$ cat config.mk
export PLATFORM = asap7
export DESIGN_NAME = vga_board_engine
export DESIGN_NICKNAME = d
export VERILOG_FILES = /design/src/rtl/vga_board_engine.sv
export SDC_FILE = /design/constraint.sdc
export NUM_CORES = 1
export LEC_CHECK = 0
export ABC_CLOCK_PERIOD_IN_PS = 720
export BUFFER_PORTS_ARGS = -buffer_cell BUFx4_ASAP7_75t_R
export CAP_MARGIN = 20
export CORE_ASPECT_RATIO = 0.6
export CORE_MARGIN = 1
export CORE_UTILIZATION = 55
export CORNER = TC
export CTS_CLUSTER_DIAMETER = 50
export CTS_CLUSTER_SIZE = 40
export DETAILED_ROUTE_END_ITERATION = 10
export MAX_ROUTING_LAYER = M5
export PLACE_DENSITY = 0.87
export SYNTH_ARGS = -nofsm -noshare
export SYNTH_HDL_FRONTEND = slang
export SYNTH_SLANG_ARGS = --single-unit
$ cat constraint.sdc
# times in ps, capacitances in fF
create_clock -name clk -period 720 [get_ports clk]
set_input_delay 144 -clock clk [delete_from_list [all_inputs] [get_ports clk]]
set_output_delay 144 -clock clk [all_outputs]
set_load 0.5 [all_outputs]
$ cat src/rtl/vga_board_engine.sv
`default_nettype none
// +----------------------------------------------------------------------------+
// | vga_board_engine                                                           |
// | Two-stage pipelined VGA scan engine drawing NUM_BOARDS square game boards  |
// | with grid lines and a blinking cursor.                                     |
// | Revision: 1.0                                                              |
// +----------------------------------------------------------------------------+
module vga_board_engine #(
    parameter int H_ACTIVE     = 640,
    parameter int H_FP         = 16,
    parameter int H_SYNC       = 96,
    parameter int H_BP         = 48,
    parameter int V_ACTIVE     = 480,
    parameter int V_FP         = 10,
    parameter int V_SYNC       = 2,
    parameter int V_BP         = 33,
    parameter int BOARD_N      = 5,
    parameter int CELL_PX      = 40,
    parameter int NUM_BOARDS   = 2,
    parameter int X0           = 40,
    parameter int Y0           = 140,
    parameter int GAP          = 40,
    parameter int BLINK_FRAMES = 30
) (
    input  logic                                  clk,
    input  logic                                  rst,
    input  logic [NUM_BOARDS*BOARD_N*BOARD_N*2-1:0] boards,
    input  logic [1:0]                            cur_board,
    input  logic [2:0]                            cur_i,
    input  logic [2:0]                            cur_j,
    output logic                                  hsync,
    output logic                                  vsync,
    output logic                                  sync_b,
    output logic                                  blank_b,
    output logic [7:0]                            r,
    output logic [7:0]                            g,
    output logic [7:0]                            b,
    output logic                                  frame_start
);
    localparam int c_H_TOTAL = H_ACTIVE + H_FP + H_SYNC + H_BP;
    localparam int c_V_TOTAL = V_ACTIVE + V_FP + V_SYNC + V_BP;
    localparam int c_HW      = $clog2(c_H_TOTAL);
    localparam int c_VW      = $clog2(c_V_TOTAL);
    localparam int c_PW      = $clog2(CELL_PX);
    localparam int c_GW      = (GAP > 1) ? $clog2(GAP) : 1;
    localparam int c_FW      = $clog2(BLINK_FRAMES + 1);
    localparam int c_CELLS   = NUM_BOARDS * BOARD_N * BOARD_N;
    localparam int c_CW      = (c_CELLS > 1) ? $clog2(c_CELLS) : 1;

    localparam logic [c_HW-1:0] c_H_LAST  = c_HW'(c_H_TOTAL - 1);
    localparam logic [c_VW-1:0] c_V_LAST  = c_VW'(c_V_TOTAL - 1);
    localparam logic [c_HW-1:0] c_HA      = c_HW'(H_ACTIVE);
    localparam logic [c_VW-1:0] c_VA      = c_VW'(V_ACTIVE);
    localparam logic [c_HW:0]   c_HS_ON   = (c_HW+1)'(H_ACTIVE + H_FP);
    localparam logic [c_HW:0]   c_HS_OFF  = (c_HW+1)'(H_ACTIVE + H_FP + H_SYNC);
    localparam logic [c_VW:0]   c_VS_ON   = (c_VW+1)'(V_ACTIVE + V_FP);
    localparam logic [c_VW:0]   c_VS_OFF  = (c_VW+1)'(V_ACTIVE + V_FP + V_SYNC);
    localparam logic [c_HW-1:0] c_X0      = c_HW'(X0);
    localparam logic [c_VW-1:0] c_Y0      = c_VW'(Y0);
    localparam logic [c_PW-1:0] c_PX_LAST = c_PW'(CELL_PX - 1);
    localparam logic [c_PW-1:0] c_PX_M2   = c_PW'(CELL_PX - 2);
    localparam logic [2:0]      c_N_LAST  = 3'(BOARD_N - 1);
    localparam logic [1:0]      c_B_LAST  = 2'(NUM_BOARDS - 1);
    localparam logic [c_GW-1:0] c_G_LAST  = c_GW'(GAP - 1);
    localparam logic [c_FW-1:0] c_F_LAST  = c_FW'(BLINK_FRAMES - 1);

    // stage 0: raster counters and incremental region trackers
    logic [c_HW-1:0] r_hcnt, w_hcnt_nx;
    logic [c_VW-1:0] r_vcnt, w_vcnt_nx;
    logic            w_h_wrap, w_v_wrap;
    logic            r_hin, w_hin_nx, r_hgap, w_hgap_nx;
    logic [1:0]      r_hb, w_hb_nx;
    logic [c_PW-1:0] r_hpx, w_hpx_nx, r_vpx, w_vpx_nx;
    logic [2:0]      r_hcol, w_hcol_nx, r_vrow, w_vrow_nx;
    logic [c_GW-1:0] r_gcnt, w_gcnt_nx;
    logic            r_vin, w_vin_nx;

    always_comb begin
        w_h_wrap  = (r_hcnt == c_H_LAST);
        w_v_wrap  = (r_vcnt == c_V_LAST);
        w_hcnt_nx = w_h_wrap ? '0 : r_hcnt + 1'b1;
        w_vcnt_nx = r_vcnt;
        if (w_h_wrap) begin
            w_vcnt_nx = w_v_wrap ? '0 : r_vcnt + 1'b1;
        end

        w_hin_nx  = r_hin;
        w_hgap_nx = r_hgap;
        w_hb_nx   = r_hb;
        w_hpx_nx  = r_hpx;
        w_hcol_nx = r_hcol;
        w_gcnt_nx = r_gcnt;
        if (w_hcnt_nx == c_X0) begin
            w_hin_nx  = 1'b1;
            w_hgap_nx = 1'b0;
            w_hb_nx   = '0;
            w_hpx_nx  = '0;
            w_hcol_nx = '0;
            w_gcnt_nx = '0;
        end else if (w_h_wrap) begin
            w_hin_nx  = 1'b0;
            w_hgap_nx = 1'b0;
        end else if (r_hin) begin
            if (r_hpx == c_PX_LAST) begin
                w_hpx_nx = '0;
                if (r_hcol == c_N_LAST) begin
                    w_hcol_nx = '0;
                    w_hin_nx  = 1'b0;
                    if (r_hb != c_B_LAST) begin
                        if (GAP == 0) begin
                            w_hin_nx = 1'b1;
                            w_hb_nx  = r_hb + 1'b1;
                        end else begin
                            w_hgap_nx = 1'b1;
                            w_gcnt_nx = '0;
                        end
                    end
                end else begin
                    w_hcol_nx = r_hcol + 1'b1;
                end
            end else begin
                w_hpx_nx = r_hpx + 1'b1;
            end
        end else if (r_hgap) begin
            if (r_gcnt == c_G_LAST) begin
                w_hgap_nx = 1'b0;
                w_hin_nx  = 1'b1;
                w_hb_nx   = r_hb + 1'b1;
            end else begin
                w_gcnt_nx = r_gcnt + 1'b1;
            end
        end

        w_vin_nx  = r_vin;
        w_vpx_nx  = r_vpx;
        w_vrow_nx = r_vrow;
        if (w_h_wrap) begin
            if (w_vcnt_nx == c_Y0) begin
                w_vin_nx  = 1'b1;
                w_vpx_nx  = '0;
                w_vrow_nx = '0;
            end else if (w_v_wrap) begin
                w_vin_nx = 1'b0;
            end else if (r_vin) begin
                if (r_vpx == c_PX_LAST) begin
                    w_vpx_nx = '0;
                    if (r_vrow == c_N_LAST) begin
                        w_vrow_nx = '0;
                        w_vin_nx  = 1'b0;
                    end else begin
                        w_vrow_nx = r_vrow + 1'b1;
                    end
                end else begin
                    w_vpx_nx = r_vpx + 1'b1;
                end
            end
        end
    end

    always_ff @(posedge clk or posedge rst) begin
        if (rst) begin
            r_hcnt <= '0;
            r_vcnt <= '0;
            r_hin  <= (X0 == 0);
            r_hgap <= 1'b0;
            r_hb   <= '0;
            r_hpx  <= '0;
            r_hcol <= '0;
            r_gcnt <= '0;
            r_vin  <= (Y0 == 0);
            r_vpx  <= '0;
            r_vrow <= '0;
        end else begin
            r_hcnt <= w_hcnt_nx;
            r_vcnt <= w_vcnt_nx;
            r_hin  <= w_hin_nx;
            r_hgap <= w_hgap_nx;
            r_hb   <= w_hb_nx;
            r_hpx  <= w_hpx_nx;
            r_hcol <= w_hcol_nx;
            r_gcnt <= w_gcnt_nx;
            r_vin  <= w_vin_nx;
            r_vpx  <= w_vpx_nx;
            r_vrow <= w_vrow_nx;
        end
    end

    logic w_org, w_act, w_hs, w_vs;
    assign w_org = (r_hcnt == '0) && (r_vcnt == '0);
    assign w_act = (r_hcnt < c_HA) && (r_vcnt < c_VA);
    assign w_hs  = !(({1'b0, r_hcnt} >= c_HS_ON) && ({1'b0, r_hcnt} < c_HS_OFF));
    assign w_vs  = !(({1'b0, r_vcnt} >= c_VS_ON) && ({1'b0, r_vcnt} < c_VS_OFF));

    // The shadow takes the blink phase from before this frame's update, so
    // the first BLINK_FRAMES frames after reset show the cursor.
    logic            r_blink, r_cur_blink, r_cur_en;
    logic [c_FW-1:0] r_fcnt;
    logic [1:0]      r_cur_b;
    logic [2:0]      r_cur_i, r_cur_j;

    always_ff @(posedge clk or posedge rst) begin
        if (rst) begin
            r_fcnt      <= '0;
            r_blink     <= 1'b1;
            r_cur_blink <= 1'b1;
            r_cur_en    <= 1'b0;
            r_cur_b     <= '0;
            r_cur_i     <= '0;
            r_cur_j     <= '0;
        end else if (w_org) begin
            r_cur_blink <= r_blink;
            r_cur_en    <= ({1'b0, cur_board} < 3'(NUM_BOARDS)) &&
                           ({1'b0, cur_i} < 4'(BOARD_N)) &&
                           ({1'b0, cur_j} < 4'(BOARD_N));
            r_cur_b     <= cur_board;
            r_cur_i     <= cur_i;
            r_cur_j     <= cur_j;
            if (r_fcnt == c_F_LAST) begin
                r_fcnt  <= '0;
                r_blink <= ~r_blink;
            end else begin
                r_fcnt <= r_fcnt + 1'b1;
            end
        end
    end

    logic [1:0]      w_cell [c_CELLS];
    logic [c_CW-1:0] w_flat;

    for (genvar k = 0; k < c_CELLS; k++) begin : g_cells
        assign w_cell[k] = boards[2*k +: 2];
    end

    assign w_flat = c_CW'(r_hb) * c_CW'(BOARD_N * BOARD_N) +
                    c_CW'(r_vrow) * c_CW'(BOARD_N) + c_CW'(r_hcol);

    // stage 1
    logic            r1_act, r1_hs, r1_vs, r1_org, r1_inb;
    logic [1:0]      r1_b, r1_code;
    logic [2:0]      r1_row, r1_col;
    logic [c_PW-1:0] r1_px, r1_py;

    always_ff @(posedge clk or posedge rst) begin
        if (rst) begin
            r1_act  <= 1'b0;
            r1_hs   <= 1'b1;
            r1_vs   <= 1'b1;
            r1_org  <= 1'b0;
            r1_inb  <= 1'b0;
            r1_b    <= '0;
            r1_code <= '0;
            r1_row  <= '0;
            r1_col  <= '0;
            r1_px   <= '0;
            r1_py   <= '0;
        end else begin
            r1_act  <= w_act;
            r1_hs   <= w_hs;
            r1_vs   <= w_vs;
            r1_org  <= w_org;
            r1_inb  <= r_hin && r_vin;
            r1_b    <= r_hb;
            r1_code <= w_cell[w_flat];
            r1_row  <= r_vrow;
            r1_col  <= r_hcol;
            r1_px   <= r_hpx;
            r1_py   <= r_vpx;
        end
    end

    logic        w_border, w_cursor;
    logic [23:0] w_rgb;

    always_comb begin
        w_border = (r1_px <= c_PW'(1)) || (r1_px >= c_PX_M2) ||
                   (r1_py <= c_PW'(1)) || (r1_py >= c_PX_M2);
        w_cursor = r_cur_en && r_cur_blink && (r1_b == r_cur_b) &&
                   (r1_row == r_cur_i) && (r1_col == r_cur_j);
        w_rgb    = 24'h000000;
        if (!r1_act) begin
            w_rgb = 24'h000000;
        end else if (!r1_inb) begin
            w_rgb = 24'h141428;
        end else if (w_border && w_cursor) begin
            w_rgb = 24'hFFFF00;
        end else if ((r1_px == '0) || (r1_py == '0)) begin
            w_rgb = 24'h000000;
        end else begin
            case (r1_code)
                2'b00:   w_rgb = 24'h0000C8;
                2'b01:   w_rgb = 24'h808080;
                2'b10:   w_rgb = 24'hFF0000;
                default: w_rgb = 24'hFFFFFF;
            endcase
        end
    end

    // stage 2: registered outputs
    always_ff @(posedge clk or posedge rst) begin
        if (rst) begin
            hsync       <= 1'b1;
            vsync       <= 1'b1;
            sync_b      <= 1'b1;
            blank_b     <= 1'b0;
            r           <= '0;
            g           <= '0;
            b           <= '0;
            frame_start <= 1'b0;
        end else begin
            hsync       <= r1_hs;
            vsync       <= r1_vs;
            sync_b      <= r1_hs & r1_vs;
            blank_b     <= r1_act;
            r           <= w_rgb[23:16];
            g           <= w_rgb[15:8];
            b           <= w_rgb[7:0];
            frame_start <= r1_org;
        end
    end
endmodule
`default_nettype wire

$ cat asap7_excerpts/config.mk
# Some lines of asap7/config.mk
# The design's config.mk overrides what is set with ?=.
export DONT_USE_CELLS          = *x1p*_ASAP7* *xp*_ASAP7*
export DONT_USE_CELLS          += SDF* ICG*
export PLACE_DENSITY ?= 0.60
export MIN_ROUTING_LAYER       ?= M2
export MIN_CLK_ROUTING_LAYER   ?= M4
export MAX_ROUTING_LAYER       ?= M7
$ cat asap7_excerpts/tech.lef
# Some lines of asap7/lef/asap7_tech_1x_201209.lef
LAYER M2
  TYPE ROUTING ;
  DIRECTION HORIZONTAL ;
  WIDTH 0.018 ;
  PITCH 0.045 0.036 ;
END M2
LAYER M3
  TYPE ROUTING ;
  DIRECTION VERTICAL ;
  PITCH 0.036 ;
  WIDTH 0.018 ;
END M3
LAYER M4
  TYPE ROUTING ;
  DIRECTION HORIZONTAL ;
  PITCH 0.048 ;
  WIDTH 0.024 ;
END M4
LAYER M5
  TYPE ROUTING ;
  DIRECTION VERTICAL ;
  PITCH 0.048 ;
  WIDTH 0.024 ;
END M5
LAYER M6
  TYPE ROUTING ;
  DIRECTION HORIZONTAL ;
  PITCH 0.064 ;
  WIDTH 0.032 ;
END M6
LAYER M7
  TYPE ROUTING ;
  DIRECTION VERTICAL ;
  PITCH 0.064 ;
  WIDTH 0.032 ;
  TYPE ROUTING ;
  DIRECTION VERTICAL ;
END M7
# Some lines of asap7/lef/asap7sc7p5t_28_R_1x_220121a.lef
SITE asap7sc7p5t
  CLASS CORE ;
  SIZE 0.054 BY 0.270 ;
END asap7sc7p5t
$ cat asap7_excerpts/setRC.tcl
# Some lines of asap7/setRC.tcl
# Resistance in kohm and capacitance in fF, per um of wire. Final timing uses extracted values instead.
set_layer_rc -layer M2 -resistance 4.62311E-02 -capacitance 1.84542E-01
set_layer_rc -layer M3 -resistance 3.63251E-02 -capacitance 1.53955E-01
set_layer_rc -layer M4 -resistance 2.03083E-02 -capacitance 1.89434E-01
set_layer_rc -layer M5 -resistance 1.93005E-02 -capacitance 1.71593E-01
set_layer_rc -layer M6 -resistance 1.18619E-02 -capacitance 1.76146E-01
set_layer_rc -layer M7 -resistance 1.25311E-02 -capacitance 1.47030E-01
set_wire_rc -signal -resistance 3.23151E-02 -capacitance 1.73323E-01
set_wire_rc -clock -resistance 5.13971E-02 -capacitance 1.44549E-01
$ cat asap7_excerpts/cells.lib
/* An excerpt, not the whole library; the values are those that the flow read. It holds, for a
   selection of cell families, the type with the most total area after synthesis of run 1. Some
   cells of the worst setup path after synthesis of run 1 are included. Delay tables are given for
   some arcs of that path, cut to the rows and columns near its slews and loads. Of an arc's
   conditions, only those that set its delay on the path are kept. Units and nominal conditions, the
   same in each file, are given once. Everything else is left out. */
/* asap7/lib/NLDM/asap7sc7p5t_AO_RVT_TT_nldm_211120.lib.gz */
library (asap7sc7p5t_AO_RVT_TT_nldm_211120) {
  delay_model : table_lookup;
  capacitive_load_unit (1,ff);
  leakage_power_unit : "1pW";
  time_unit : "1ps";
  voltage_unit : "1V";
  nom_temperature : 25;
  nom_voltage : 0.7;
  operating_conditions (PVT_0P7V_25C) {
    process : 1;
    temperature : 25;
    voltage : 0.7;
  }
  cell (AO21x1_ASAP7_75t_R) {
    area : 0.08748;
    leakage_power () {
      value : 121.333;
    }
    pin (Y) {
      direction : output;
      function : "(A1 * A2) + (B)";
      max_capacitance : 46.08;
    }
    pin (A1) {
      direction : input;
      capacitance : 0.556025;
    }
    pin (A2) {
      direction : input;
      capacitance : 0.57002;
    }
    pin (B) {
      direction : input;
      capacitance : 0.570737;
    }
  }
}
/* asap7/lib/NLDM/asap7sc7p5t_OA_RVT_TT_nldm_211120.lib.gz */
library (asap7sc7p5t_OA_RVT_TT_nldm_211120) {
  lu_table_template (delay_template_7x7_x1) {
    variable_1 : input_net_transition;
    variable_2 : total_output_net_capacitance;
  }
  cell (OA211x2_ASAP7_75t_R) {
    area : 0.11664;
    pin (Y) {
      direction : output;
      function : "(A1 * B * C) + (A2 * B * C)";
      max_capacitance : 92.16;
      timing () {
        related_pin : "C";
        timing_sense : positive_unate;
        timing_type : combinational;
        when : "(A1 * A2 * B)";
        cell_fall (delay_template_7x7_x1) {
          index_1 ("5, 10");
          index_2 ("1.44, 2.88");
          values ( \
            "37.0058, 41.0607", \
            "38.6479, 42.7264" \
          );
        }
      }
    }
    pin (A1) {
      direction : input;
      capacitance : 0.488092;
    }
    pin (A2) {
      direction : input;
      capacitance : 0.516908;
    }
    pin (B) {
      direction : input;
      capacitance : 0.393812;
    }
    pin (C) {
      direction : input;
      capacitance : 0.404454;
    }
  }
}
/* asap7/lib/NLDM/asap7sc7p5t_SEQ_RVT_TT_nldm_220123.lib */
library (asap7sc7p5t_SEQ_RVT_TT_nldm_220123) {
  lu_table_template (delay_template_7x7) {
    variable_1 : input_net_transition;
    variable_2 : total_output_net_capacitance;
  }
  cell (DFFASRHQNx1_ASAP7_75t_R) {
    area : 0.37908;
    leakage_power () {
      value : 288.555;
    }
    pin (QN) {
      direction : output;
      function : "IQN";
      max_capacitance : 46.08;
      timing () {
        related_pin : "CLK";
        timing_sense : non_unate;
        timing_type : rising_edge;
        cell_rise (delay_template_7x7) {
          index_1 ("5, 10");
          index_2 ("5.76, 11.52");
          values ( \
            "79.1087, 103.387", \
            "80.8384, 105.117" \
          );
        }
      }
    }
    pin (CLK) {
      direction : input;
      capacitance : 0.462899;
    }
    pin (D) {
      direction : input;
      capacitance : 0.561679;
    }
    pin (RESETN) {
      direction : input;
      capacitance : 0.73979;
    }
    pin (SETN) {
      direction : input;
      capacitance : 1.07945;
    }
    ff (IQN,IQNN) {
      clear : "!SETN";
      clocked_on : "CLK";
      next_state : "!D";
      preset : "!RESETN";
    }
  }
}
/* asap7/lib/NLDM/asap7sc7p5t_SIMPLE_RVT_TT_nldm_211120.lib.gz */
library (asap7sc7p5t_SIMPLE_RVT_TT_nldm_211120) {
  lu_table_template (delay_template_7x7_x1) {
    variable_1 : input_net_transition;
    variable_2 : total_output_net_capacitance;
  }
  cell (AND2x2_ASAP7_75t_R) {
    area : 0.08748;
    leakage_power () {
      value : 149.786;
    }
    pin (Y) {
      direction : output;
      function : "(A * B)";
      max_capacitance : 92.16;
      timing () {
        related_pin : "A";
        timing_sense : positive_unate;
        timing_type : combinational;
        cell_fall (delay_template_7x7_x1) {
          index_1 ("10, 20, 40");
          index_2 ("1.44, 2.88, 5.76");
          values ( \
            "21.725, 24.9537, 30.1952", \
            "25.4196, 28.5315, 33.8085", \
            "32.0602, 35.2617, 40.5906" \
          );
        }
      }
    }
    pin (A) {
      direction : input;
      capacitance : 0.483326;
    }
    pin (B) {
      direction : input;
      capacitance : 0.526322;
    }
  }
  cell (FAx1_ASAP7_75t_R) {
    area : 0.20412;
    pin (CON) {
      direction : output;
      function : "(!A * !B) + (!A * !CI) + (!B * !CI)";
      max_capacitance : 46.08;
    }
    pin (SN) {
      direction : output;
      function : "(A * B * !CI) + (A * !B * CI) + (!A * B * CI) + (!A * !B * !CI)";
      max_capacitance : 46.08;
      timing () {
        related_pin : "CI";
        timing_sense : non_unate;
        timing_type : combinational;
        cell_rise (delay_template_7x7_x1) {
          index_1 ("10, 20");
          index_2 ("0.72, 1.44, 2.88, 5.76");
          values ( \
            "35.89, 48.6914, 74.2647, 125.187", \
            "38.7299, 51.8091, 77.2825, 128.524" \
          );
        }
      }
    }
    pin (A) {
      direction : input;
      capacitance : 1.82696;
    }
    pin (B) {
      direction : input;
      capacitance : 1.99671;
    }
    pin (CI) {
      direction : input;
      capacitance : 1.49446;
    }
  }
  cell (NAND2x1_ASAP7_75t_R) {
    area : 0.08748;
    pin (Y) {
      direction : output;
      function : "(!A) + (!B)";
      max_capacitance : 46.08;
      timing () {
        related_pin : "A";
        timing_sense : negative_unate;
        timing_type : combinational;
        cell_rise (delay_template_7x7_x1) {
          index_1 ("5, 10, 20, 40");
          index_2 ("0.72, 1.44");
          values ( \
            "10.3771, 13.3413", \
            "12.0925, 15.154", \
            "15.7507, 18.7545", \
            "21.3315, 25.3203" \
          );
        }
      }
    }
    pin (A) {
      direction : input;
      capacitance : 0.990183;
    }
    pin (B) {
      direction : input;
      capacitance : 0.990331;
    }
  }
  cell (OR2x2_ASAP7_75t_R) {
    area : 0.08748;
    pin (Y) {
      direction : output;
      function : "(A) + (B)";
      max_capacitance : 92.16;
      timing () {
        related_pin : "A";
        timing_sense : positive_unate;
        timing_type : combinational;
        cell_rise (delay_template_7x7_x1) {
          index_1 ("10, 20");
          index_2 ("1.44, 2.88");
          values ( \
            "20.4722, 23.8963", \
            "23.8738, 27.2537" \
          );
        }
      }
    }
    pin (A) {
      direction : input;
      capacitance : 0.506717;
    }
    pin (B) {
      direction : input;
      capacitance : 0.520764;
    }
  }
  cell (OR3x1_ASAP7_75t_R) {
    area : 0.08748;
    leakage_power () {
      value : 98.7865;
    }
    pin (Y) {
      direction : output;
      function : "(A) + (B) + (C)";
      max_capacitance : 46.08;
    }
    pin (A) {
      direction : input;
      capacitance : 0.591509;
    }
    pin (B) {
      direction : input;
      capacitance : 0.553062;
    }
    pin (C) {
      direction : input;
      capacitance : 0.553348;
    }
  }
}
-- After elaboration in Yosys (flattened, before gate mapping)
Index checks and enable logic that the tools add are counted.
- register bits after elaboration: 121
- output and inout port bits: 29
- word-level logic and storage cells: 194
- add/subtract/negate cells: 11
- $mul: 2
- $lt $le $gt $ge: 14
- equality and inequality tests: 26
- muxes and demuxes: 63
- bitwise logic cells: 3
- reductions and logical operators: 38
- operators by type and width (kind ; count):
    24-bit two-way mux ; 4
    6-bit two-way mux ; 16
    24-bit one-hot mux with 3 select lines ; 1
    10-bit two-way mux ; 3
    3-bit two-way mux ; 10
    10-bit by 1-bit adder with 10-bit output, second input constant ; 2
    10-bit == test, second input constant ; 2
    10-bit zero test ; 2
    10-bit < comparator, second input constant ; 2
    10-bit by 9-bit < comparator with 1-bit output, second input constant ; 2
    1-bit two-way mux ; 20
    6-bit by 1-bit adder with 6-bit output, second input constant ; 3
    6-bit == test, second input constant ; 3
    2-bit two-way mux ; 7
    2-bit binary-select mux with 6-bit select ; 1
    6-bit greater-or-equal comparator, second input constant ; 2
    6-bit by 1-bit less-or-equal comparator with 1-bit output, second input constant ; 2
    1-bit logical AND ; 12
    6-bit zero test ; 2
    4-bit by 2-bit != test with 1-bit output, second input constant ; 3
    2-bit nonzero test ; 6
    10-bit by 6-bit == test with 1-bit output, second input constant ; 1
    10-bit by 8-bit == test with 1-bit output, second input constant ; 1
    10-bit greater-or-equal comparator, second input constant ; 1
    32 further kinds ; 49

-- Depth between registers and ports, before layout
Gate-level depths: netlist of run 1.
- word-level depth: 8
- depth in mapped cells: 14
- gate-level depth less buffers: 13

-- Worst setup path before layout of run 1
Ideal clock, no wire load.
- path kind: register to register
- start point: reg r_vrow[1]
- end point: reg r1_code[1]
- arrival: 547.6 ps
- required time: 701.4 ps
- path slack: 153.8 ps
- cell stages (with the launch flop): 14
- path buffers: 0
- path through: DFFASRHQNx1 > FAx1 > AND3x1 > NAND3x1 > NOR2x1 > AO21x1 > FAx1 > INVx1 > AND2x2 > OA211x2 > OR4x1 > NAND2x1 > AO32x1 > OR2x2
- word-level cells in the longest chain between the ends: 7
- ends and longest elaborated chain (item ; RTL line ; RTL):
    from (decl) ; 74 ; logic [2:0] r_hcol, w_hcol_nx, r_vrow, w_vrow_nx;
    from (signal assigned) ; 184 ; r_vrow <= w_vrow_nx;
    3-bit by 3-bit multiplier with 6-bit output ; 235 ; c_CW'(r_vrow) * c_CW'(BOARD_N) + c_CW'(r_hcol);
    6-bit adder ; 234 ; assign w_flat = c_CW'(r_hb) * c_CW'(BOARD_N * BOARD_N) +
    6-bit by 3-bit adder with 6-bit output ; 235 ;
    6-bit inverter with 7-bit output (implied by the code) ; 263 ; r1_code <= w_cell[w_flat];
    2-bit binary-select mux with 6-bit select ; 263 ;
    2-bit two-way mux (implied by the code) (2 in series) ; 263 ;
    to (signal assigned) ; 263 ;
    to (decl) ; 239 ; logic [1:0] r1_b, r1_code;
Every way passes these cells. The select of a mux whose other input is x is not followed.
A chain may end at the register's enable or synchronous reset.

-- Worst setup path after layout of run 1
Same ends and word-level chain as after synthesis.

-- Cells and area after synthesis of run 1, for the excerpt's cell types
- cells by type (cell type ; count ; area of all instances (µm²)):
    DFFASRHQNx1 ; 108 ; 40.941
    AND2x2 ; 73 ; 6.386
    OR3x1 ; 51 ; 4.461
    AO21x1 ; 50 ; 4.374
    NAND2x1 ; 45 ; 3.937
    OA211x2 ; 33 ; 3.849
    OR2x2 ; 17 ; 1.487
    FAx1 ; 4 ; 0.816
    types not in the excerpt (28) ; 363 ; 33.519
    total ; 744 ; 99.771

-- Cell delays on the worst setup path before layout of run 1
Ideal clock, no wire load.
- path kind: register to register
- launch clock arrival: 0.0 ps
- arc by arc (cell type ; timing arc ; transitions ; input slew (ps) ; fanout ; output load (fF) ; cell delay (ps)):
    DFFASRHQNx1 ; CLK->QN ; rise->rise ; 0.0 ; 6 ; 6.11 ; 78.8
    FAx1 ; CI->SN ; rise->fall ; 66.1 ; 5 ; 3.45 ; 107.4
    AND3x1 ; B->Y ; fall->fall ; 79.3 ; 3 ; 2.14 ; 37.1
    NAND3x1 ; C->Y ; fall->rise ; 18.9 ; 2 ; 1.42 ; 22.2
    NOR2x1 ; B->Y ; rise->fall ; 26.3 ; 1 ; 0.57 ; 12.1
    AO21x1 ; B->Y ; fall->fall ; 25.7 ; 1 ; 1.49 ; 29.1
    FAx1 ; CI->SN ; fall->rise ; 16.4 ; 4 ; 2.30 ; 65.9
    INVx1 ; A->Y ; rise->fall ; 75.0 ; 6 ; 3.30 ; 34.1
    AND2x2 ; A->Y ; fall->fall ; 38.7 ; 2 ; 0.79 ; 30.2
    OA211x2 ; C->Y ; fall->fall ; 8.8 ; 1 ; 0.55 ; 35.7
    OR4x1 ; C->Y ; fall->fall ; 12.5 ; 1 ; 0.95 ; 38.9
    NAND2x1 ; A->Y ; fall->rise ; 15.7 ; 1 ; 0.44 ; 13.0
    AO32x1 ; B1->Y ; rise->rise ; 12.6 ; 1 ; 0.50 ; 24.0
    OR2x2 ; A->Y ; rise->rise ; 12.0 ; 1 ; 0.56 ; 19.1
- arrival: 547.6 ps
- required time: 701.4 ps
- path slack: 153.8 ps

==> summary.txt, run 1 <==
grt ovf: 0
Post-Place Setup Slack: 126 ps
period utilization: 83.8%
Combinational Power Share: 14.2%
FF-to-FF setup slack: 116 ps
Synth top cells by count: DFFASRHQNx1, INVx1, AND2x2
Register Area: 40.9 um^2
footprint of the multi-input gates: 51.0 um^2
synth top area cells: DFFASRHQNx1, AND2x2, OR3x1
CP startpoint kind: register
IO Pins: 139
R2R depth: 14
post-synth top area share: 41.0%
setup tns final: 0 ps
Fin. Hold Viols: 0
register share of total power: 43.7%
worst-path fanout max: 13
status: completed
critical path class: reg2reg
RR Endpoint: r1_code[1]
1st-pass router iterations: 4
first-pass GRT wire length: 3.30 mm
Hold Path Origin: r1_org
Synth area leader: DFFASRHQNx1
HP Class: reg2reg
Final Cell Area: 120 um^2
Top FF cell, synth: DFFASRHQNx1
worst-margin pin slew: 216 ps
Die Area: 241 um^2
CTS Hold Bufs: 0
DRC: 0
RSZ-0062 raised after global routing: false
Warnings, synthesis: 1
Sink Count: 108
Antenna Cells: 0
largest net degree at the start of global routing: 62
crit-path max cell delay: 117 ps
H-Tree Depth: 3
Post-synth ARST share: 100%
most frequent cell after synthesis: DFFASRHQNx1
Clock Tree Buf Depth: 2
Resize count post-CTS: 0
share of layout cells above drive strength 1: 36.6%
WP depth: 14
syn_area_per_cell: 0.134 um^2
Detail Route Antenna Nets: 0
wl on M2: 793 um
Initial Util: 56.1%
layout filler cell count: 935
register bit total from synthesis: 108
clock power share: 42.0%
Worst setup EP type: register
via count: 7492
Root Driver: BUFx4
Period minus WS final: 604 ps
area grow syn2layout: 19.9%
Cell Area, Synth: 99.8 um^2
cell repeated most along the worst path: FAx1
PwrDens: 2120 nW/um^2
worst skew pair latency: 68 ps
post-layout util: 67.2%
Worst EP required: 773 ps
Die W: 19.4 um
TritonCTS clock tree: done
fin. max-slew vios: 0
clock-pin slew on the worst setup and hold paths: 29 ps
Int Pwr: 0.184 mW
WHS Path Cells: 1
Max VDD drop: 1.17 mV
fmax: 1.66 GHz
setup bufs post-CTS: 0
FP Rows: 38
post-DP HPWL: 1.62 mm
Slowest cell on crit path: FAx1
number of global-route vias before repair: 6703
Buffers on Ports: 138
Worst EP arrival: 656 ps
normalized max-slew margin: 32.4%
Final Worst Setup Slack: 116 ps
final net count: 1071
1st-iter DRT viols: 188
switch share: 27.6%
Net Sw Power: 0.0701 mW
max capacitance violation total: 0
Die Y: 12.4 um
final WL: 2.03 mm
Worst Hold Endpoint: frame_start
Unique masters post-synth: 36
clk_skew: 5.30 ps
Overall Power: 0.254 mW
critical path's top delay family: simple AND/OR/NAND/NOR gates
Post-Syn Instances: 744
M4 wire len: 281 um
Avg Vias per Cell: 7.22
placement-stage cell area: 118 um^2
Leak: 99.7 nW
sequential share of the synthesized area: 41.0%
Total GRT Usage: 13.7%
CP cell instances: FAx1 -> AND3x1 -> NAND3x1 -> NOR2x1 -> AO21x1 -> FAx1 -> BUFx3 -> INVx1 -> AND2x2 -> OA211x2 -> OR4x1 -> NAND2x1 -> AO32x1 -> OR2x2
core footprint: 178 um^2
CTS Buf Count: 9
routed length on M3: 871 um
reg-to-reg startpoint: r_vrow[1]
Setup-failing EPs final: 0
Worst Path Buf+Inv: 2
Placer Congestion: 0.621
post-DR wirelength/cell: 1.95 um
## kinds of logic after synthesis
logic type | share of synthesized area [%]
AO/OA/AOI/OAI | 18.4
AND/OR/NAND/NOR | 26.5
flip-flops | 41.0
XOR/XNOR | 5.30
adder cells (fa/ha/maj) | 0.950
other | 0.0438
buffers and inverters | 7.77
## power by group through the flow
stage	Sequential (mW)	Combinational [mW]	Clock, mW
3_3_place_gp	0.115	0.0355	0
4_1_cts	0.111	0.0359	0.108
3_5_place_dp	0.115	0.0358	0
2_1_floorplan	0.115	0.0180	0
5_1_grt	0.111	0.0379	0.113
6_report	0.111	0.0361	0.107
## area by class of cell
| cell class | count | share of cell area, % |
|---|---|---|
| clock buffer | 15 | 1.63 |
| clock inverter | 1 | 0.0853 |
| inverter | 95 | 3.50 |
| multi-input combinational | 493 | 42.7 |
| sequential | 108 | 34.2 |
| tap | 76 | 1.85 |
| tie | 108 | 3.95 |
| timing repair buffer | 142 | 12.1 |
## per-layer routing
metal / global-route usage, % / vias up / share of wire, %
M6: - / 0 / 0
M2: 27.2 / 3966 / 39
M4: 3.73 / 115 / 14
M5: 3.05 / 0 / 4.0
M1: - / 2819 / -
M7: - / - / 0
M3: 17.9 / 592 / 43
## worst max-delay path by stage
stage / from / to
after global placement: r_vrow[1] / r1_code[1]
final: r_vrow[1] / r1_code[1]
after floorplan: r_vrow[1] / r1_code[1]
after global routing: r_vrow[1] / r1_code[1]
after detailed placement: r_vrow[1] / r1_code[1]
after CTS: r_vrow[1] / r1_code[1]
## registers in the layout, indices dropped and copies added, names as in the netlist, 2 cells and up
signal and cells:
r_hcnt 10, r_vcnt 10, r1_px 6, r1_py 6, r_gcnt 6, r_hpx 6
r_vpx 6, b 5, r_fcnt 5, g 3, r1_col 3, r1_row 3
r 3, r_cur_i 3, r_cur_j 3, r_hcol 3, r_vrow 3, r1_b 2
r1_code 2, r_cur_b 2, r_hb 2
## worst reg2reg max path, delay by kind of cell (launching register included)
kind,cells,stage delay (ps)
compound gates,3,92
fa+ha+maj,2,154
buf+inv,2,67
flops,1,90
simple gates,7,186
## metrics by stage
stage | cells | hold slack [ps]
after floorplan | 851 | 44.5
after global placement | 1022 | 46.9
after detailed placement | 1022 | 47.2
after CTS | 1038 | 41.4
after global routing | 1038 | 44.0
final | 1038 | 40.6
## cells in the final DEF (no fill, tap or decap), types with 2 or more instances in the layout
master and instances:
AO32x1 8, OR3x1 51, AO22x2 2, NAND2x1 45, AND5x1 3, NOR3x1 4
DFFASRHQNx1 108, AND4x1 12, OA211x2 33, INVx1 94, OR2x2 17, AO21x1 50
FAx1 4, AND3x1 23, BUFx10 3, XOR2x2 8, OA21x2 30, TIEHIx1 108
BUFx4 147, BUFx3 4, OAI22x1 2, NAND3x1 3, BUFx8 2, XNOR2x2 25
OAI21x1 16, NOR2x1 27, OR4x1 21, AND2x2 73, AOI21x1 13, OA31x2 2
OR5x1 8, AO22x1 8
No activity file was read; power rests on OpenSTA's default activity.
==> run 2, diff against run 1 <==
- ABC_CLOCK_PERIOD_IN_PS: 720 -> 590
- clock period: 720 -> 590 ps (I/O delays scaled with it)
==> run 2 against run 1 <==
Compared with the run above: power up 16%; fmax up 8.9%; clock skew up 2.5 ps; via count up 0.72%; critical path type unchanged; critical endpoint unchanged; wire length down 0.94%; global-route usage down 0.23 points.
==> summary.txt, run 2 (same netlist as run 1, synthesis figures left out) <==
status: completed
Initial Util: 56.1% (unchanged)
placement-stage cell area: 118 um^2 (+0.20%)
setup tns final: 0 ps (unchanged)
Setup-failing EPs final: 0 (unchanged)
H-Tree Depth: 3 (unchanged)
share of layout cells above drive strength 1: 36.9% (+0.26 points)
layout filler cell count: 904 (-3.3%)
GRT M3 Usage: 17.0% (-0.92 points)
Antenna Cells: 0 (unchanged)
Avg Vias per Cell: 7.24 (+0.33%)
Die Y: 12.4 um (unchanged)
Largest regs: r_hcnt x10, r_vcnt x10
Final Cell Area: 120 um^2 (+0.35%)
clk_skew: 7.80 ps (+2.51 ps)
core footprint: 178 um^2 (unchanged)
final WL: 2.01 mm (-0.94%)
Buffers on Ports: 138 (unchanged)
fmax: 1.80 GHz (+8.9%)
fin. max-slew vios: 0 (unchanged)
post-DP HPWL: 1.60 mm (-1.0%)
Max VDD drop: 1.27 mV (+8.8%)
Die W: 19.4 um (unchanged)
post-DR wirelength/cell: 1.93 um (-1.3%)
FP Rows: 38 (unchanged)
RSZ-0062 raised after global routing: false
worst-margin pin slew: 220 ps (+3.62 ps)
PwrDens: 2450 nW/um^2 (+15%)
busiest grt layer: M2
Leak: 101 nW (+0.98%)
Detail Route Antenna Nets: 0 (unchanged)
DRC: 0 (unchanged)
Total GRT Usage: 13.4% (-0.23 points)
clock-pin slew on the worst setup and hold paths: 30 ps (about the same)
Period minus WS final: 554 ps (-49.3 ps)
Sink Count: 108 (unchanged)
1st-iter DRT viols: 265 (+41%)
global routing usage on M2: 26.8% (-0.38 points)
final net count: 1076 (+0.47%)
most frequent cells in the layout: BUFx4, DFFASRHQNx1, TIEHIx1, INVx1, AND2x2
largest net degree at the start of global routing: 75 (+21%)
post-layout util: 67.5% (+0.24 points)
max capacitance violation total: 0 (unchanged)
CTS Buf Count: 9 (unchanged)
Clock Tree Buf Depth: 2 (unchanged)
via count: 7546 (+0.72%)
normalized max-slew margin: 31.3% (-1.1 points)
Worst EP arrival: 607 ps (-50 ps)
period utilization: 94.0% (+10 points)
critical path class: reg2reg
Root Driver: BUFx4
worst skew pair latency: 70 ps (+2 ps)
worst-path fanout max: 6 (-7)
HP Class: reg2reg
TritonCTS clock tree: done
1st-pass router iterations: 4 (unchanged)
Resize count post-CTS: 0 (unchanged)
Worst EP required: 642 ps (-130 ps)
Worst setup EP type: register
first-pass GRT wire length: 3.24 mm (-1.8%)
M4 GRT Util: 3.86% (+0.13 points)
number of global-route vias before repair: 6764 (+0.91%)
Placer Congestion: 0.623 (+0.32%)
CP startpoint kind: register
grt ovf: 0 (unchanged)
Fin. Hold Viols: 0 (unchanged)
IO Pins: 139 (unchanged)
Die Area: 241 um^2 (unchanged)
commonest non-fill, non-tap cell in the layout: BUFx4
Overall Power: 0.294 mW (+16%)
area grow syn2layout: 20.3%
## run 2: path summary, 6_finish.rpt
check,from,end,slack (ps),depth (start not counted)
worst max-delay path,r_hcol[1],r1_code[1],36,14
worst min-delay path,r1_org,frame_start,42,1
worst max register to register,r_hcol[1],r1_code[1],36,14
worst min register to register,r1_org,frame_start,42,1
max in group asynchronous,rst,vsync,397,3
min in group asynchronous,rst,r_vcnt[0],73,2
## run 2: layout make-up
| type | instances | area, um^2 | share of cell area [%] |
|---|---|---|---|
| multi-input combinational | 493 | 51.0 | 42.5 |
| sequential | 108 | 40.9 | 34.1 |
| timing repair buffer | 147 | 15.3 | 12.7 |
| tie | 108 | 4.72 | 3.94 |
| inverter | 95 | 4.18 | 3.49 |
| tap | 76 | 2.22 | 1.85 |
| clock buffer | 12 | 1.40 | 1.17 |
| clock inverter | 3 | 0.233 | 0.194 |
## run 2: metrics by stage
stage	cells	setup slack, ps	hold slack [ps]
after floorplan	851	23.8	44.5
after global placement	1024	20.3	48.1
after detailed placement	1024	8.79	48.7
after CTS	1039	2.67	43.3
after global routing	1042	13.8	44.7
final	1042	35.7	42.3
## run 2: timing repair
item	in CTS	in global routing
setup buffers	0	2
setup endpoints to repair	0	1
hold buffers	0	0
## run 2: report_power, final
| group | leakage (nW) | switching [mW] | internal (mW) | total [mW] |
|---|---|---|---|---|
| sequential | 16.9 | 0.00128 | 0.134 | 0.135 |
| combinational | 81.8 | 0.0170 | 0.0280 | 0.0451 |
| clock | 2.01 | 0.0675 | 0.0457 | 0.113 |
| total | 101 | 0.0858 | 0.208 | 0.294 |
## run 2: routing by layer
| metal | vias to the layer above | wire [um] | part of all wire, % |
|---|---|---|---|
| M1 | 2828 | - | - |
| M2 | 4035 | 796 | 40 |
| M3 | 573 | 835 | 42 |
| M4 | 110 | 277 | 14 |
| M5 | 0 | 100 | 5.0 |
| M6 | 0 | 0 | 0 |
| M7 | - | 0 | 0 |
## run 2: worst max-delay path: stages (launching register included)
cell,delay (ps)
DFFASRHQNx1,90
FAx1,72
BUFx3,30
AND3x1,24
NAND3x1,24
NOR2x1,13
AO21x1,29
FAx1,49
INVx1,35
AND2x2,36
OA211x2,37
OR4x1,39
NAND2x1,14
AO32x1,26
OR2x2,20
==> run 3, diff against run 2 <==
- PLACE_DENSITY: 0.87 -> 0.8
==> run 3 against run 2 <==
Compared with the run above: highest routed layer unchanged; clock power is 9.7% higher; non-clock buffer count is 2 lower; critical path type unchanged; core utilization down 0.14 points; critical endpoint unchanged; via count fell by 1.7%.
==> summary.txt, run 3 (same netlist as run 1, synthesis figures left out) <==
grt ovf: 0 (unchanged)
placement-stage cell area: 118 um^2 (unchanged)
HP Class: reg2reg
Buffers on Ports: 138 (unchanged)
Worst setup EP type: register
critical path class: reg2reg
Period minus WS final: 554 ps (-0.726 ps)
Fin Hold WS: 44.8 ps (+2.44 ps)
Die Area: 241 um^2 (unchanged)
Detail Route Antenna Nets: 0 (unchanged)
Total GRT Usage: 13.5% (+0.073 points)
Worst EP required: 641 ps (-2 ps)
final WL: 2.00 mm (-0.40%)
wl on M2: 828 um (+4.0%)
1st-pass router iterations: 4 (unchanged)
Final Cell Area: 120 um^2 (-0.21%)
Die W: 19.4 um (unchanged)
Clock Tree Buf Depth: 2 (unchanged)
share of layout cells above drive strength 1: 36.8% (-0.065 points)
H-Tree Depth: 3 (unchanged)
1st-iter DRT viols: 247 (-6.8%)
fmax: 1.81 GHz (+0.13%)
Avg Vias per Cell: 7.13 (-1.6%)
Placer Congestion: 0.658 (+5.6%)
Net Sw Power: 0.0855 mW (-0.35%)
Antenna Cells: 0 (unchanged)
M4 wire len: 253 um (-8.7%)
IO Pins: 139 (unchanged)
Combinational Power Share: 14.6% (-0.8 points)
core footprint: 178 um^2 (unchanged)
fin. max-slew vios: 0 (unchanged)
normalized max-slew margin: 31.3% (about the same)
Fin. Hold Viols: 0 (unchanged)
final std cells w/o fill: 1041 (-0.096%)
worst-margin pin slew: 220 ps (+0.0510 ps)
first-pass GRT wire length: 3.25 mm (+0.31%)
post-DP HPWL: 1.57 mm (-1.7%)
commonest non-fill, non-tap cell in the layout: BUFx4
status: completed
routed length on M3: 827 um (-0.96%)
TritonCTS clock tree: done
DRC: 0 (unchanged)
clk_skew: 5.97 ps (-1.83 ps)
placed instance count: 1024 (unchanged)
via count: 7420 (-1.7%)
Die Y: 12.4 um (unchanged)
Largest regs: r_hcnt x10, r_vcnt x10
CP startpoint kind: register
Int Pwr: 0.218 mW (+4.7%)
Initial Util: 56.1% (unchanged)
area grow syn2layout: 20.0%
final net count: 1074 (-0.19%)
largest net degree at the start of global routing: 61 (-19%)
clock-pin slew on the worst setup and hold paths: 31 ps (+2 ps)
most frequent cells in the layout: BUFx4, DFFASRHQNx1, TIEHIx1, INVx1, AND2x2
PwrDens: 2530 nW/um^2 (+3.4%)
switch share: 28.2% (-1.0 points)
period utilization: 93.8% (-0.12 points)
Setup-failing EPs final: 0 (unchanged)
worst-path fanout max: 6 (unchanged)
CTS Hold Bufs: 0 (unchanged)
Root Driver: BUFx4
Worst EP arrival: 604 ps (-2 ps)
max capacitance violation total: 0 (unchanged)
FP Rows: 38 (unchanged)
Max VDD drop: 1.45 mV (+14%)
setup tns final: 0 ps (unchanged)
post-DR wirelength/cell: 1.92 um (-0.30%)
clock power share: 40.8% (+2.3 points)
RSZ-0062 raised after global routing: false
number of global-route vias before repair: 6595 (-2.5%)
Sink Count: 108 (unchanged)
worst skew pair latency: 69 ps (about the same)
Leak: 100 nW (-0.51%)
register share of total power: 44.7% (-1.4 points)
CTS Buf Count: 9 (unchanged)
-- run 3: final timing paths --
kind                       slack (ps)  depth (start not counted)      start           to
setup / recovery                   36                         13  r_hcol[1]   r1_code[1]
hold / removal                     45                          1     r1_org  frame_start
setup reg to reg                   36                         13  r_hcol[1]   r1_code[1]
hold reg to reg                    45                          1     r1_org  frame_start
max in group asynchronous         371                          3        rst     r_hpx[4]
min in group asynchronous          91                          2        rst    r_fcnt[1]
-- run 3: cell type report --
class / count / area (um^2)
fill: 960 / 58.1
clock inverter: 2 / 0.160
tap: 76 / 2.22
inverter: 95 / 4.18
timing repair buffer: 145 / 14.8
clock buffer: 14 / 1.75
multi-input combinational: 493 / 51.0
sequential: 108 / 40.9
tie: 108 / 4.72
-- run 3: power by group through the flow --
stage          Sequential [mW]  Clock (mW)  Combinational [mW]
6_report                 0.135       0.124              0.0441
5_1_grt                  0.135       0.131              0.0464
4_1_cts                  0.135       0.125              0.0439
3_5_place_dp             0.140           0              0.0438
3_3_place_gp             0.140           0              0.0436
2_1_floorplan            0.140           0              0.0220
-- run 3: through the flow --
step	worst slack (ps)	util [%]	total power, mW
floorplan	23.8	-	0.162
global placement	20.0	66.2	0.184
detailed placement	12.9	66.2	0.184
CTS	5.83	67.3	0.304
global route	12.8	67.3	0.313
finish	36.4	67.3	0.303
-- run 3: repair_timing --
| item | in CTS | in global routing |
|---|---|---|
| setup endpoints to repair | 0 | 1 |
| setup buffers | 0 | 1 |
| gates resized for setup | 0 | 0 |
-- run 3: worst max-delay path, cell delays in order (launching register included) --
cell         delay, ps
DFFASRHQNx1         88
FAx1                86
AND3x1              37
NAND3x1             24
NOR2x1              13
AO21x1              30
FAx1                50
INVx1               37
AND2x2              36
OA211x2             37
OR4x1               38
NAND2x1             14
AO32x1              25
OR2x2               20
-- run 3: metal layers --
layer  share of wire, %  track usage (%)
M5                  4.6             3.30
M3                   41             16.9
M6                    0                -
M2                   41             27.5
M7                    0                -
M4                   13             3.67
